## config.mk

```make
export PLATFORM = ihp-sg13g2
export DESIGN_NAME = row_conv_pe
export DESIGN_NICKNAME = d
export VERILOG_FILES = /design/src/rtl/conv_pkg.sv /design/src/rtl/row_conv_mac.sv /design/src/rtl/row_conv_pe.sv
export SDC_FILE = /design/constraint.sdc
export NUM_CORES = 1
export LEC_CHECK = 0
export BUFFER_PORTS_ARGS = -buffer_cell sg13g2_buf_2
export CAP_MARGIN = 20
export CORE_ASPECT_RATIO = 1.1
export CORE_MARGIN = 22
export CORE_UTILIZATION = 65
export DETAILED_ROUTE_END_ITERATION = 6
export PLACE_DENSITY_LB_ADDON = 0.05
export SETUP_SLACK_MARGIN = 0.5
export SKIP_LAST_GASP = 1
export SLEW_MARGIN = 5
export SYNTH_ARGS = -nofsm -noshare
export SYNTH_HDL_FRONTEND = slang
export SYNTH_SLANG_ARGS = --single-unit
```

## constraint.sdc

```tcl
create_clock -name i_clk -period 5.85 [get_ports i_clk]
set_input_delay 0.585 -clock i_clk [delete_from_list [all_inputs] [get_ports i_clk]]
set_output_delay 0.585 -clock i_clk [all_outputs]
set_load 0.01 [all_outputs]
```

## src/rtl/conv_pkg.sv

```systemverilog
// rtl/conv_pkg.sv - shared constants and arithmetic helpers for the row convolution PE
package conv_pkg;

    localparam int PAD_ZERO = 0;
    localparam int PAD_REPL = 1;

    function automatic int acc_width(input int data_w, input int coef_w, input int kernel_w);
        return data_w + coef_w + 1 + $clog2(kernel_w);
    endfunction

    // Clamp a signed sum into the unsigned pixel range [0, 2^data_w-1].
    function automatic logic [31:0] saturate(input logic signed [31:0] v, input int data_w);
        logic signed [31:0] max_v;
        max_v = (32'sd1 <<< data_w) - 32'sd1;
        if (v < 0)
            return '0;
        else if (v > max_v)
            return max_v;
        else
            return v;
    endfunction

endpackage

```

## src/rtl/row_conv_mac.sv

```systemverilog
// rtl/row_conv_mac.sv - three-stage product / adder-tree / normalise pipeline
module row_conv_mac
    import conv_pkg::*;
#(
    parameter int                          DATA_W     = 8,
    parameter int                          KERNEL_W   = 7,
    parameter int                          COEF_W     = 5,
    parameter logic [KERNEL_W*COEF_W-1:0]  WEIGHTS    = '0,
    parameter int                          NORM_SHIFT = 5
) (
    input  logic                         i_clk,
    input  logic                         i_rst,
    input  logic [KERNEL_W*DATA_W-1:0]   i_win,
    input  logic                         i_launch,
    input  logic                         i_eor,
    input  logic                         i_adv,
    output logic                         o_vld,
    output logic                         o_eor,
    output logic [DATA_W-1:0]            o_data
);

    localparam int PROD_W = DATA_W + COEF_W + 1;
    localparam int ACC_W  = acc_width(DATA_W, COEF_W, KERNEL_W);

    logic signed [PROD_W-1:0] prod_c [KERNEL_W];
    logic signed [PROD_W-1:0] prod_q [KERNEL_W];
    logic signed [PROD_W-1:0] px_ext;
    logic signed [PROD_W-1:0] cf_ext;
    logic signed [ACC_W-1:0]  sum_c;
    logic signed [ACC_W-1:0]  acc_q;
    logic signed [ACC_W-1:0]  acc_sh;
    logic                     vld1, eor1, vld2, eor2;

    // Pixels enter as unsigned, so they are zero-extended before the signed multiply.
    always_comb begin
        px_ext = '0;
        cf_ext = '0;
        for (int j = 0; j < KERNEL_W; j++) begin
            px_ext    = PROD_W'({1'b0, i_win[j*DATA_W +: DATA_W]});
            cf_ext    = PROD_W'($signed(WEIGHTS[j*COEF_W +: COEF_W]));
            prod_c[j] = px_ext * cf_ext;
        end
    end

    always_comb begin
        sum_c = '0;
        for (int j = 0; j < KERNEL_W; j++)
            sum_c = sum_c + ACC_W'(prod_q[j]);
    end

    assign acc_sh = acc_q >>> NORM_SHIFT;

    always_ff @(posedge i_clk) begin
        if (i_rst) begin
            vld1   <= 1'b0;
            eor1   <= 1'b0;
            vld2   <= 1'b0;
            eor2   <= 1'b0;
            acc_q  <= '0;
            o_vld  <= 1'b0;
            o_eor  <= 1'b0;
            o_data <= '0;
            for (int j = 0; j < KERNEL_W; j++)
                prod_q[j] <= '0;
        end else if (i_adv) begin
            vld1   <= i_launch;
            eor1   <= i_launch && i_eor;
            for (int j = 0; j < KERNEL_W; j++)
                prod_q[j] <= prod_c[j];
            vld2   <= vld1;
            eor2   <= eor1;
            acc_q  <= sum_c;
            o_vld  <= vld2;
            o_eor  <= eor2;
            o_data <= DATA_W'(saturate(32'(acc_sh), DATA_W));
        end
    end

endmodule

```

## src/rtl/row_conv_pe.sv

```systemverilog
// rtl/row_conv_pe.sv - horizontal "same"-size convolution PE with zero/replicate row padding
module row_conv_pe
    import conv_pkg::*;
#(
    parameter int                          DATA_W     = 8,
    parameter int                          KERNEL_W   = 7,
    parameter int                          COEF_W     = 5,
    parameter logic [KERNEL_W*COEF_W-1:0]  WEIGHTS    = {5'sd7, -5'sd6, 5'sd5, -5'sd4, 5'sd3, -5'sd2, 5'sd1},
    parameter int                          NORM_SHIFT = 5,
    parameter int                          PAD_MODE   = 0
) (
    input  logic               i_clk,
    input  logic               i_rst,
    input  logic               i_vld,
    input  logic               i_eor,
    input  logic [DATA_W-1:0]  i_data,
    output logic               o_rdy,
    output logic               o_vld,
    output logic               o_eor,
    output logic [DATA_W-1:0]  o_data,
    input  logic               i_rdy
);

    localparam int R  = (KERNEL_W - 1) / 2;
    localparam int CW = $clog2(R + 2);
    localparam int FW = $clog2(R + 1);
    localparam logic [CW-1:0] CNT_FULL   = CW'(R + 1);
    localparam logic [FW-1:0] FLUSH_LAST = FW'(R - 1);

    localparam logic [1:0] ST_FILL  = 2'd0;
    localparam logic [1:0] ST_RUN   = 2'd1;
    localparam logic [1:0] ST_FLUSH = 2'd2;

    logic [1:0]                 state;
    logic [CW-1:0]              cnt, cnt_nxt;
    logic [FW-1:0]              fcnt;
    logic [DATA_W-1:0]          sr [KERNEL_W];
    logic [DATA_W-1:0]          pad_reg, pad_px, pad_first, push_px;
    logic [KERNEL_W*DATA_W-1:0] win;
    logic                       win_vld, win_eor;
    logic                       adv, accept, first, push, launch, flush_last;

    always_comb begin
        adv        = !o_vld || i_rdy;
        o_rdy      = adv && (state != ST_FLUSH);
        accept     = o_rdy && i_vld;
        first      = accept && (state == ST_FILL) && (cnt == '0);
        push       = accept || (adv && (state == ST_FLUSH));
        pad_px     = (PAD_MODE == PAD_REPL) ? pad_reg : '0;
        pad_first  = (PAD_MODE == PAD_REPL) ? i_data : '0;
        push_px    = accept ? i_data : pad_px;
        cnt_nxt    = first ? CW'(1) : ((cnt == CNT_FULL) ? cnt : cnt + 1'b1);
        // A window is complete once R pixels have arrived past its centre.
        launch     = push && (cnt_nxt == CNT_FULL);
        flush_last = (state == ST_FLUSH) && (fcnt == FLUSH_LAST);
    end

    always_comb begin
        win = '0;
        for (int i = 0; i < KERNEL_W; i++)
            win[i*DATA_W +: DATA_W] = sr[i];
    end

    always_ff @(posedge i_clk) begin
        if (i_rst) begin
            state   <= ST_FILL;
            cnt     <= '0;
            fcnt    <= '0;
            pad_reg <= '0;
            win_vld <= 1'b0;
            win_eor <= 1'b0;
            for (int i = 0; i < KERNEL_W; i++)
                sr[i] <= '0;
        end else if (adv) begin
            win_vld <= launch;
            win_eor <= push && flush_last;
            if (push) begin
                for (int i = 1; i < KERNEL_W; i++)
                    sr[i] <= first ? pad_first : sr[i-1];
                sr[0] <= push_px;
                cnt   <= cnt_nxt;
            end
            case (state)
                ST_FILL: begin
                    if (accept && i_eor) begin
                        state   <= ST_FLUSH;
                        pad_reg <= i_data;
                        fcnt    <= '0;
                    end else if (accept && (cnt_nxt == CNT_FULL)) begin
                        state <= ST_RUN;
                    end
                end
                ST_RUN: begin
                    if (accept && i_eor) begin
                        state   <= ST_FLUSH;
                        pad_reg <= i_data;
                        fcnt    <= '0;
                    end
                end
                ST_FLUSH: begin
                    if (flush_last) begin
                        state <= ST_FILL;
                        cnt   <= '0;
                    end else begin
                        fcnt <= fcnt + 1'b1;
                    end
                end
                default: state <= ST_FILL;
            endcase
        end
    end

    row_conv_mac #(
        .DATA_W     (DATA_W),
        .KERNEL_W   (KERNEL_W),
        .COEF_W     (COEF_W),
        .WEIGHTS    (WEIGHTS),
        .NORM_SHIFT (NORM_SHIFT)
    ) u_mac (
        .i_clk    (i_clk),
        .i_rst    (i_rst),
        .i_win    (win),
        .i_launch (win_vld),
        .i_eor    (win_eor),
        .i_adv    (adv),
        .o_vld    (o_vld),
        .o_eor    (o_eor),
        .o_data   (o_data)
    );

endmodule

```

==> summary.md, run 1 <==
| Metric | Value |
|---|---|
| Max Root-Sink Buffers | 3 |
| Clock period minus final worst setup slack | just over 4 ns |
| Final worst hold slack | slightly below 0.3 ns |
| Top-area cell type share of the netlist area | a little over a third |
| Gr usage total | 10.2% |
| Count of standard-cell rows | 50 |
| Cells resized by post-CTS repair | 0 |
| Least-Margin Pin Slew | 0.849 ns |
| Leakage power | approximately 670 nW |
| Quantity of I/O buffers inserted on ports | 23 |
| Share of synthesized cell area in and, or, nand and nor gates | between 20% and 30% |
| Nature of the critical path startpoint | register |
| Layout overhead on the synthesized area | 10.7% |
| # nets final | roughly 1,800 |
| Count of distinct cell types in the synthesized netlist | 34 |
| H-tree depth reported by CTS | 5 |
| Flip-flop and latch count after synthesis | roughly 160 |
| # IOs | 24 |
| Mapped Area | 21,300 sq um |
| Skew final | around 0.019 ns |
| Final RePlAce weighted congestion | approximately 0.48 |
| DRT Pass-1 Iters | 4 |
| Main combinational cell family by area after synthesis | simple AND/OR/NAND/NOR gates |
| Required time of the worst setup path | approximately 6 ns |
| Post-CTS repair timing setup buffer count | 0 |
| Count of final setup violators | 0 |
| Clock buffer count from CTS | 49 |
| Die Height | between 200 and 250 microns |
| Total vias in the final route | roughly 11,000 |
| Register area share after synthesis | between 30% and 40% |
| Cell internal pwr | approximately 2.4 mW |
| Detailed Place HPWL | 29,600 microns |
| Number of routed nets with antenna violations | 0 |
| Power density of the placed cells | about 120 nW/um^2 |
| Share of synthesized area spent on multiplexers | less than 1% |
| Number of global-route vias before repair | roughly 11,000 |
| Post-route clock period utilization | 69.0% |
| CTS tree | built |
| Post-DR wirelength/cell | between 20 and 25 microns |
| Share of the synthesized area in compound gates (AO/OA/AOI/OAI) | between 10% and 20% |
| Synthesized netlist cell count | approximately 1,600 |
| Reg2Reg Setup Slack | ~1.8 ns |
| Total Routed Length | between 30,000 and 40,000 microns |
| Clock latency on the worst-skew pair | 0.38 ns |
| Number of buffers inserted for hold repair after clock tree synthesis | 0 |
| Hold violation total from the final report | 0 |
| Critical path class | reg2reg |
| Wire length of the first global-routing pass | between 60,000 and 70,000 microns |
| Portion of total power attributed to combinational logic | 5.8% |
| Peak VDD IR | just under 2000 uV |
| Initial Util | between 60% and 70% |
| Clock-pin slew of the registers on the worst-case setup and hold paths | about 0.03 ns |
| Number of inserted filler cells in the final layout | around 1,600 |
| Initial antenna violation count | 0 |
| Residual overflow from global routing | 0 |
| Die width | ~220 microns |
| Number of DRC violations after detailed-routing iteration 0 | 650 |
| Area contributors post-synth | sg13g2_dfrbpq_1 37%, sg13g2_xnor2_1 6.6%, sg13g2_a21oi_1 6.4% |
| CORE AREA | ~33,000 sq um |
| ANT cells | 0 |
| Parity-gate share of the synthesized area counting xor and xnor cells | under 10% |
| Proportion of layout cells with a drive suffix above 1 | ~4.7% |
| Max-fanout violation count | 1 |
| Die area | between 50,000 and 60,000 sq um |
| Commonest cells after routing, fill and taps aside | 177 x sg13g2_nand2_1, 160 x sg13g2_nor2_1, 159 x sg13g2_dfrbpq_1, 159 x sg13g2_tiehi, 150 x sg13g2_a21oi_1 |
| Drc violations | 0 |
| Critical Path AT | between 4 and 5 ns |
| Worst slew margin relative to its limit | between 60% and 70% |
| Largest driver fanout on the critical path | 8 |
| Fin. max-slew vios | 0 |
| Yosys warns | 2 |
| Post-detailed-route via-to-cell ratio | between 6 and 7 |
| Failing checks | max-fanout violations |
| CTS sink count | between 150 and 200 |
| Mean post-synth cell area | about 13 sq um |
| Largest net degree at the start of global routing | 17 |
| Sw Pwr | between 0.5 and 0.6 mW |
| Setup TNS | 0 ns |
| Register share of total power | ~53% |
| Fmax | roughly 0.25 GHz |
| Most common cell after layout, fill and taps aside | sg13g2_nand2_1 |
| Clock share of power | between 40 and 50% |
| Cell taking the most area after synthesis | sg13g2_dfrbpq_1 |
| Unrepaired setup endpoints after global routing | false |
| HP Class | reg2reg |
| Fraction of power spent switching nets | 17.5% |
| Max-cap check violation count | 0 |
| Worst setup EP type | register |
| Outcome | complete, but fails checks |
| Tap cells | 0 |
| CTS Root Cell | sg13g2_buf_8 |
[power groups by stage]
stage	clock (mW)	sequential (mW)	combinational (mW)
6_report	1.19	1.52	0.166
5_1_grt	1.26	1.52	0.186
4_1_cts	1.21	1.52	0.163
3_5_place_dp	0	1.53	0.162
3_3_place_gp	0	1.53	0.157
2_1_floorplan	0	1.52	0.133
[metal layers]
metal | track usage [%] | vias to the layer above | routed length (microns)
Metal5 | 0 | - | 14
Metal4 | 0.150 | 4 | 1360
Metal3 | 15.0 | 289 | 16400
Metal2 | 27.1 | 4882 | 20800
Metal1 | - | 5737 | -
[critical path, stage by stage, from the launching register on]
cell             delay [ns]
sg13g2_dfrbpq_1        0.25
sg13g2_nand3_1         0.16
sg13g2_or2_1           0.20
sg13g2_a221oi_1        0.27
sg13g2_nand3_1         0.37
sg13g2_nand3_1         0.19
sg13g2_buf_1           0.19
sg13g2_a22oi_1         0.13
sg13g2_nor3_2          0.15
sg13g2_a21oi_1         0.11
sg13g2_or3_1           0.20
sg13g2_a21o_1          0.12
sg13g2_a21o_1          0.13
sg13g2_a221oi_1        0.39
sg13g2_o21ai_1         0.17
sg13g2_a21o_1          0.20
sg13g2_a221oi_1        0.25
sg13g2_a221oi_1        0.18
sg13g2_or4_1           0.22
sg13g2_nand3_1         0.04
[cell type report]
class	instances	area, sq um	area share, %
inverter	114	621	2.64
timing repair buffer	115	876	3.72
tie	159	1150	4.90
multi-input combinational	1187	11600	49.3
clock buffer	49	1500	6.39
clock inverter	1	5.44	0.0231
sequential	159	7790	33.1
[synth_stat cells]
master and instances:
sg13g2_xnor2_1 97, sg13g2_nand2_1 177, sg13g2_and2_1 30, sg13g2_nor2_1 160
sg13g2_nor4_2 1, sg13g2_inv_1 114, sg13g2_a221oi_1 22, sg13g2_buf_4 6
sg13g2_nand3b_1 4, sg13g2_buf_2 13, sg13g2_nand4_1 14, sg13g2_nor2b_1 39
sg13g2_nand3_1 51, sg13g2_o21ai_1 102, sg13g2_buf_8 5, sg13g2_nor3_1 64
sg13g2_a21oi_1 150, sg13g2_nand2_2 3, sg13g2_mux2_1 4, sg13g2_or2_1 26
sg13g2_buf_1 128, sg13g2_a21oi_2 4, sg13g2_xor2_1 31, sg13g2_and3_1 14
sg13g2_tiehi 1, sg13g2_nor4_1 23, sg13g2_nor3_2 4, sg13g2_dfrbpq_1 159
sg13g2_or3_1 10, sg13g2_a22oi_1 82, sg13g2_nand2b_1 27, sg13g2_or4_1 8
sg13g2_and4_1 8, sg13g2_a21o_1 32
[path summary, 6_finish.rpt]
| path | startpoint | endpoint | cells past startpoint |
|---|---|---|---|
| hold reg to reg | u_mac.acc_q[15] | u_mac.acc_q[15] | 2 |
| setup reg to reg | u_mac.prod_q[0][15] | u_mac.acc_q[12] | 19 |
| hold / removal | u_mac.acc_q[15] | u_mac.acc_q[15] | 2 |
| setup / recovery | u_mac.prod_q[0][15] | u_mac.acc_q[12] | 19 |
[cells by family after synthesis]
| group | after synthesis |
|---|---|
| compound gates | 392 |
| xor+xnor | 128 |
| buf+inv | 266 |
| flops | 159 |
| mux | 4 |
| other cells | 1 |
| simple gates | 663 |
[sequential cells by signal, indices dropped and copies added (netlist names), 2 cells and up]
signal / count
cnt: 3
fcnt: 2
sr: 56
state: 2
u_mac.acc_q: 11
u_mac.o_data: 8
u_mac.prod_q: 69
[stage by stage]
step / setup WS (ns) / area, sq um / instances / util [%] / power, mW
2_1_floorplan: 2.69 / 22400 / 1771 / - / 1.66
3_3_place_gp: 2.07 / 22000 / 1734 / 67.7 / 1.69
3_5_place_dp: 1.89 / 22000 / 1734 / 67.7 / 1.69
4_1_cts: 1.87 / 23500 / 1784 / 72.3 / 2.89
5_1_grt: 1.45 / 23500 / 1784 / 72.3 / 2.97
6_report: 1.81 / 23500 / 1784 / 72.3 / 2.88
No activity file was read; power rests on OpenSTA's default activity.
==> run 2, diff against run 1 <==
Settings changed: CORE_UTILIZATION 65 to 64.
Clock period 5.85 ns to 3.9 ns, I/O delays scaled along.
==> run 2 against run 1 <==
The run still ends with max-fanout violations unresolved. Register-to-register slack worse by 1.4 ns. Setup slack got worse by 1.4 ns. Wire length up 5.4%. Global-route usage increased by 0.21 points. Combinational power grew 61%. Critical path depth is 5 higher. Final cell count increased by 4.7%. Via count rose by 4.3%. Critical path type unchanged. Largest cell class unchanged.
==> summary.md, run 2 (synthesized netlist as in run 1, its figures left out) <==
| Metric | Value |
|---|---|
| Residual overflow from global routing | 0 (unchanged) |
| Total vias in the final route | 11,400 (+4.3%) |
| Worst setup EP type | register |
| Max Root-Sink Buffers | 3 (unchanged) |
| Layout overhead on the synthesized area | 14.8% |
| Number of flip-flops under the largest register name | 69 (unchanged) |
| Total Routed Length | 40,700 microns (+5.4%) |
| Initial Util | 64.9% (-0.36 points) |
| Count of standard-cell rows | 50 (unchanged) |
| Setup TNS | 0 ns (unchanged) |
| ANT cells | 0 (unchanged) |
| Outcome | complete, but fails checks |
| Least-Margin Pin Slew | 0.741 ns (-0.108 ns) |
| Die width | 218 microns (+0.62%) |
| Cell internal pwr | 3.57 mW (+51%) |
| Post-detailed-route via-to-cell ratio | 6.09 (-0.36%) |
| Post-route clock period utilization | 89.9% (+21 points) |
| Leading registers by flop count | u_mac.prod_q x69, sr x56, u_mac.acc_q x11 |
| Critical Path AT | 3.74 ns (-0.56 ns) |
| Largest net degree at the start of global routing | 17 (unchanged) |
| Largest driver fanout on the critical path | 6 (-2) |
| Clock period minus final worst setup slack | 3.51 ns (-0.534 ns) |
| H-tree depth reported by CTS | 5 (unchanged) |
| Quantity of I/O buffers inserted on ports | 23 (unchanged) |
| Proportion of layout cells with a drive suffix above 1 | 7.50% (+2.8 points) |
| Nature of the critical path startpoint | register |
| Unrepaired setup endpoints after global routing | true |
| Commonest cells after routing, fill and taps aside | 176 x sg13g2_nand2_1, 159 x sg13g2_tiehi, 157 x sg13g2_nor2_1 |
| Peak VDD IR | 3290 uV (+68%) |
| Required time of the worst setup path | 4.13 ns (-1.98 ns) |
| Power density of the placed cells | 177 nW/um^2 (+45%) |
| Critical path class | reg2reg |
| Most common cell after layout, fill and taps aside | sg13g2_nand2_1 |
| Fraction of power spent switching nets | 17.4% (-0.15 points) |
| Die area | 51,200 sq um (+1.3%) |
| Detailed Place HPWL | 29,600 microns (+0.10%) |
| Gr usage total | 10.4% (+0.21 points) |
| HP Class | in2reg |
| Max-fanout violation count | 1 (unchanged) |
| Clock share of power | 41.1% (-0.4 points) |
| Number of buffers inserted for hold repair after clock tree synthesis | 0 (unchanged) |
| Initial antenna violation count | 0 (unchanged) |
| # nets final | 1,881 (+4.6%) |
| Biggest register | u_mac.prod_q |
| Number of global-route vias before repair | 10,700 (+1.6%) |
| Overall power consumption | 4.32 mW (+50%) |
| Number of DRC violations after detailed-routing iteration 0 | 738 (+14%) |
| Final RePlAce weighted congestion | 0.488 (+0.89%) |
| Fmax | 0.285 GHz (+15%) |
| Worst slew margin relative to its limit | 70.4% (+4.3 points) |
| Die Height | 235 microns (+0.63%) |
| DRT Pass-1 Iters | 4 (unchanged) |
| Register share of total power | 52.7% (about the same) |
| Portion of total power attributed to combinational logic | 6.2% (+0.4 points) |
| Count of final setup violators | 0 (unchanged) |
| Fin. max-slew vios | 0 (unchanged) |
| Clock buffer count from CTS | 49 (unchanged) |
| Leakage power | 658 nW (-2.3%) |
| Sw Pwr | 0.751 mW (+49%) |
| Hold violation total from the final report | 0 (unchanged) |
| Post-DR wirelength/cell | 21.8 microns (+0.75%) |
| # IOs | 24 (unchanged) |
| Drc violations | 0 (unchanged) |
| Clock latency on the worst-skew pair | 0.38 ns (about the same) |
| Failing checks | max-fanout violations |
| CTS Root Cell | sg13g2_buf_8 |
| Skew final | 0.0139 ns (-0.00500 ns) |
| Wire length of the first global-routing pass | 64,600 microns (+1.8%) |
| Clock-pin slew of the registers on the worst-case setup and hold paths | 0.03 ns (about the same) |
| Max-cap check violation count | 0 (unchanged) |
| CTS tree | built |
| Number of routed nets with antenna violations | 0 (unchanged) |
| CORE AREA | 32,700 sq um (+0.56%) |
| Tap cells | 0 (unchanged) |
| CTS sink count | 159 (unchanged) |
-- run 2: cell types whose count changed in the layout (fill, tap and decap cells not counted), moves of 7 or more --
cell,change
sg13g2_nor4_1,-7
sg13g2_buf_1,+63
sg13g2_dfrbpq_1,-9
sg13g2_nor4_2,+7
sg13g2_dfrbpq_2,+9
sg13g2_buf_2,+17
-- run 2: routing by layer --
metal | wire [microns] | track usage [%] | up-vias
Metal1 | - | - | 5905
Metal2 | 21800 | 27.5 | 5099
Metal3 | 16800 | 15.4 | 375
Metal4 | 2120 | 0.193 | 0
Metal5 | 0 | 0 | -
-- run 2: through the flow --
stage	hold WS (ns)	setup WS, ns	instance area [sq um]	cells	utilization (%)
2_1_floorplan	0.264	0.735	22400	1771	-
3_3_place_gp	0.278	0.233	22100	1736	67.4
3_5_place_dp	0.281	0.0628	22100	1736	67.4
4_1_cts	0.162	0.503	24000	1828	73.3
5_1_grt	0.138	0.0256	24400	1867	74.5
6_report	0.182	0.395	24400	1867	74.5
-- run 2: worst max-delay path, cell delays in order (launching register included) --
cell             delay [ns]
sg13g2_dfrbpq_2        0.20
sg13g2_xnor2_1         0.10
sg13g2_xnor2_1         0.18
sg13g2_buf_1           0.13
sg13g2_buf_1           0.09
sg13g2_o21ai_1         0.08
sg13g2_a21o_2          0.19
sg13g2_nor4_1          0.20
sg13g2_nor3_2          0.10
sg13g2_xor2_1          0.13
sg13g2_or3_1           0.18
sg13g2_a221oi_1        0.19
sg13g2_o21ai_1         0.17
sg13g2_buf_1           0.11
sg13g2_nand2_2         0.05
sg13g2_buf_1           0.09
sg13g2_buf_1           0.08
sg13g2_a221oi_1        0.09
sg13g2_o21ai_1         0.16
sg13g2_buf_2           0.13
sg13g2_and3_1          0.12
sg13g2_a22oi_1         0.09
sg13g2_a221oi_1        0.26
sg13g2_or4_1           0.15
sg13g2_nand3_1         0.08
-- run 2: what timing repair did --
action / CTS / global route
pin swaps: 31 / 48
gates resized for setup: 23 / 25
endpoints found under the setup margin: 8 / 8
hold endpoints to repair: 0 / 0
cloned: 0 / 0
setup buffers: 42 / 39
-- run 2: cell type report --
type | count | area (sq um)
Timing Repair Buffer | 198 | 1560
Tie cell | 159 | 1150
Clock buffer | 49 | 1500
Sequential cell | 159 | 7810
Multi-Input combinational cell | 1187 | 11800
Fill cell | 1503 | 8340
Clock inverter | 1 | 5.44
Inverter | 114 | 621
-- run 2: final timing paths --
path                  startpoint              end  slack (ns)  cells past startpoint
min                        i_rst         state[0]        0.18                      2
max reg2reg  u_mac.prod_q[0][17]  u_mac.acc_q[12]        0.39                     24
max          u_mac.prod_q[0][17]  u_mac.acc_q[12]        0.39                     24
min reg2reg      u_mac.acc_q[14]  u_mac.acc_q[14]        0.28                      2
-- run 2: power by group through the flow --
stage | clock (mW) | combinational, mW | sequential, mW
3_3_place_gp | 0 | 0.235 | 2.30
3_5_place_dp | 0 | 0.240 | 2.30
4_1_cts | 1.79 | 0.250 | 2.28
2_1_floorplan | 0 | 0.199 | 2.29
6_report | 1.78 | 0.267 | 2.28
5_1_grt | 1.87 | 0.298 | 2.28
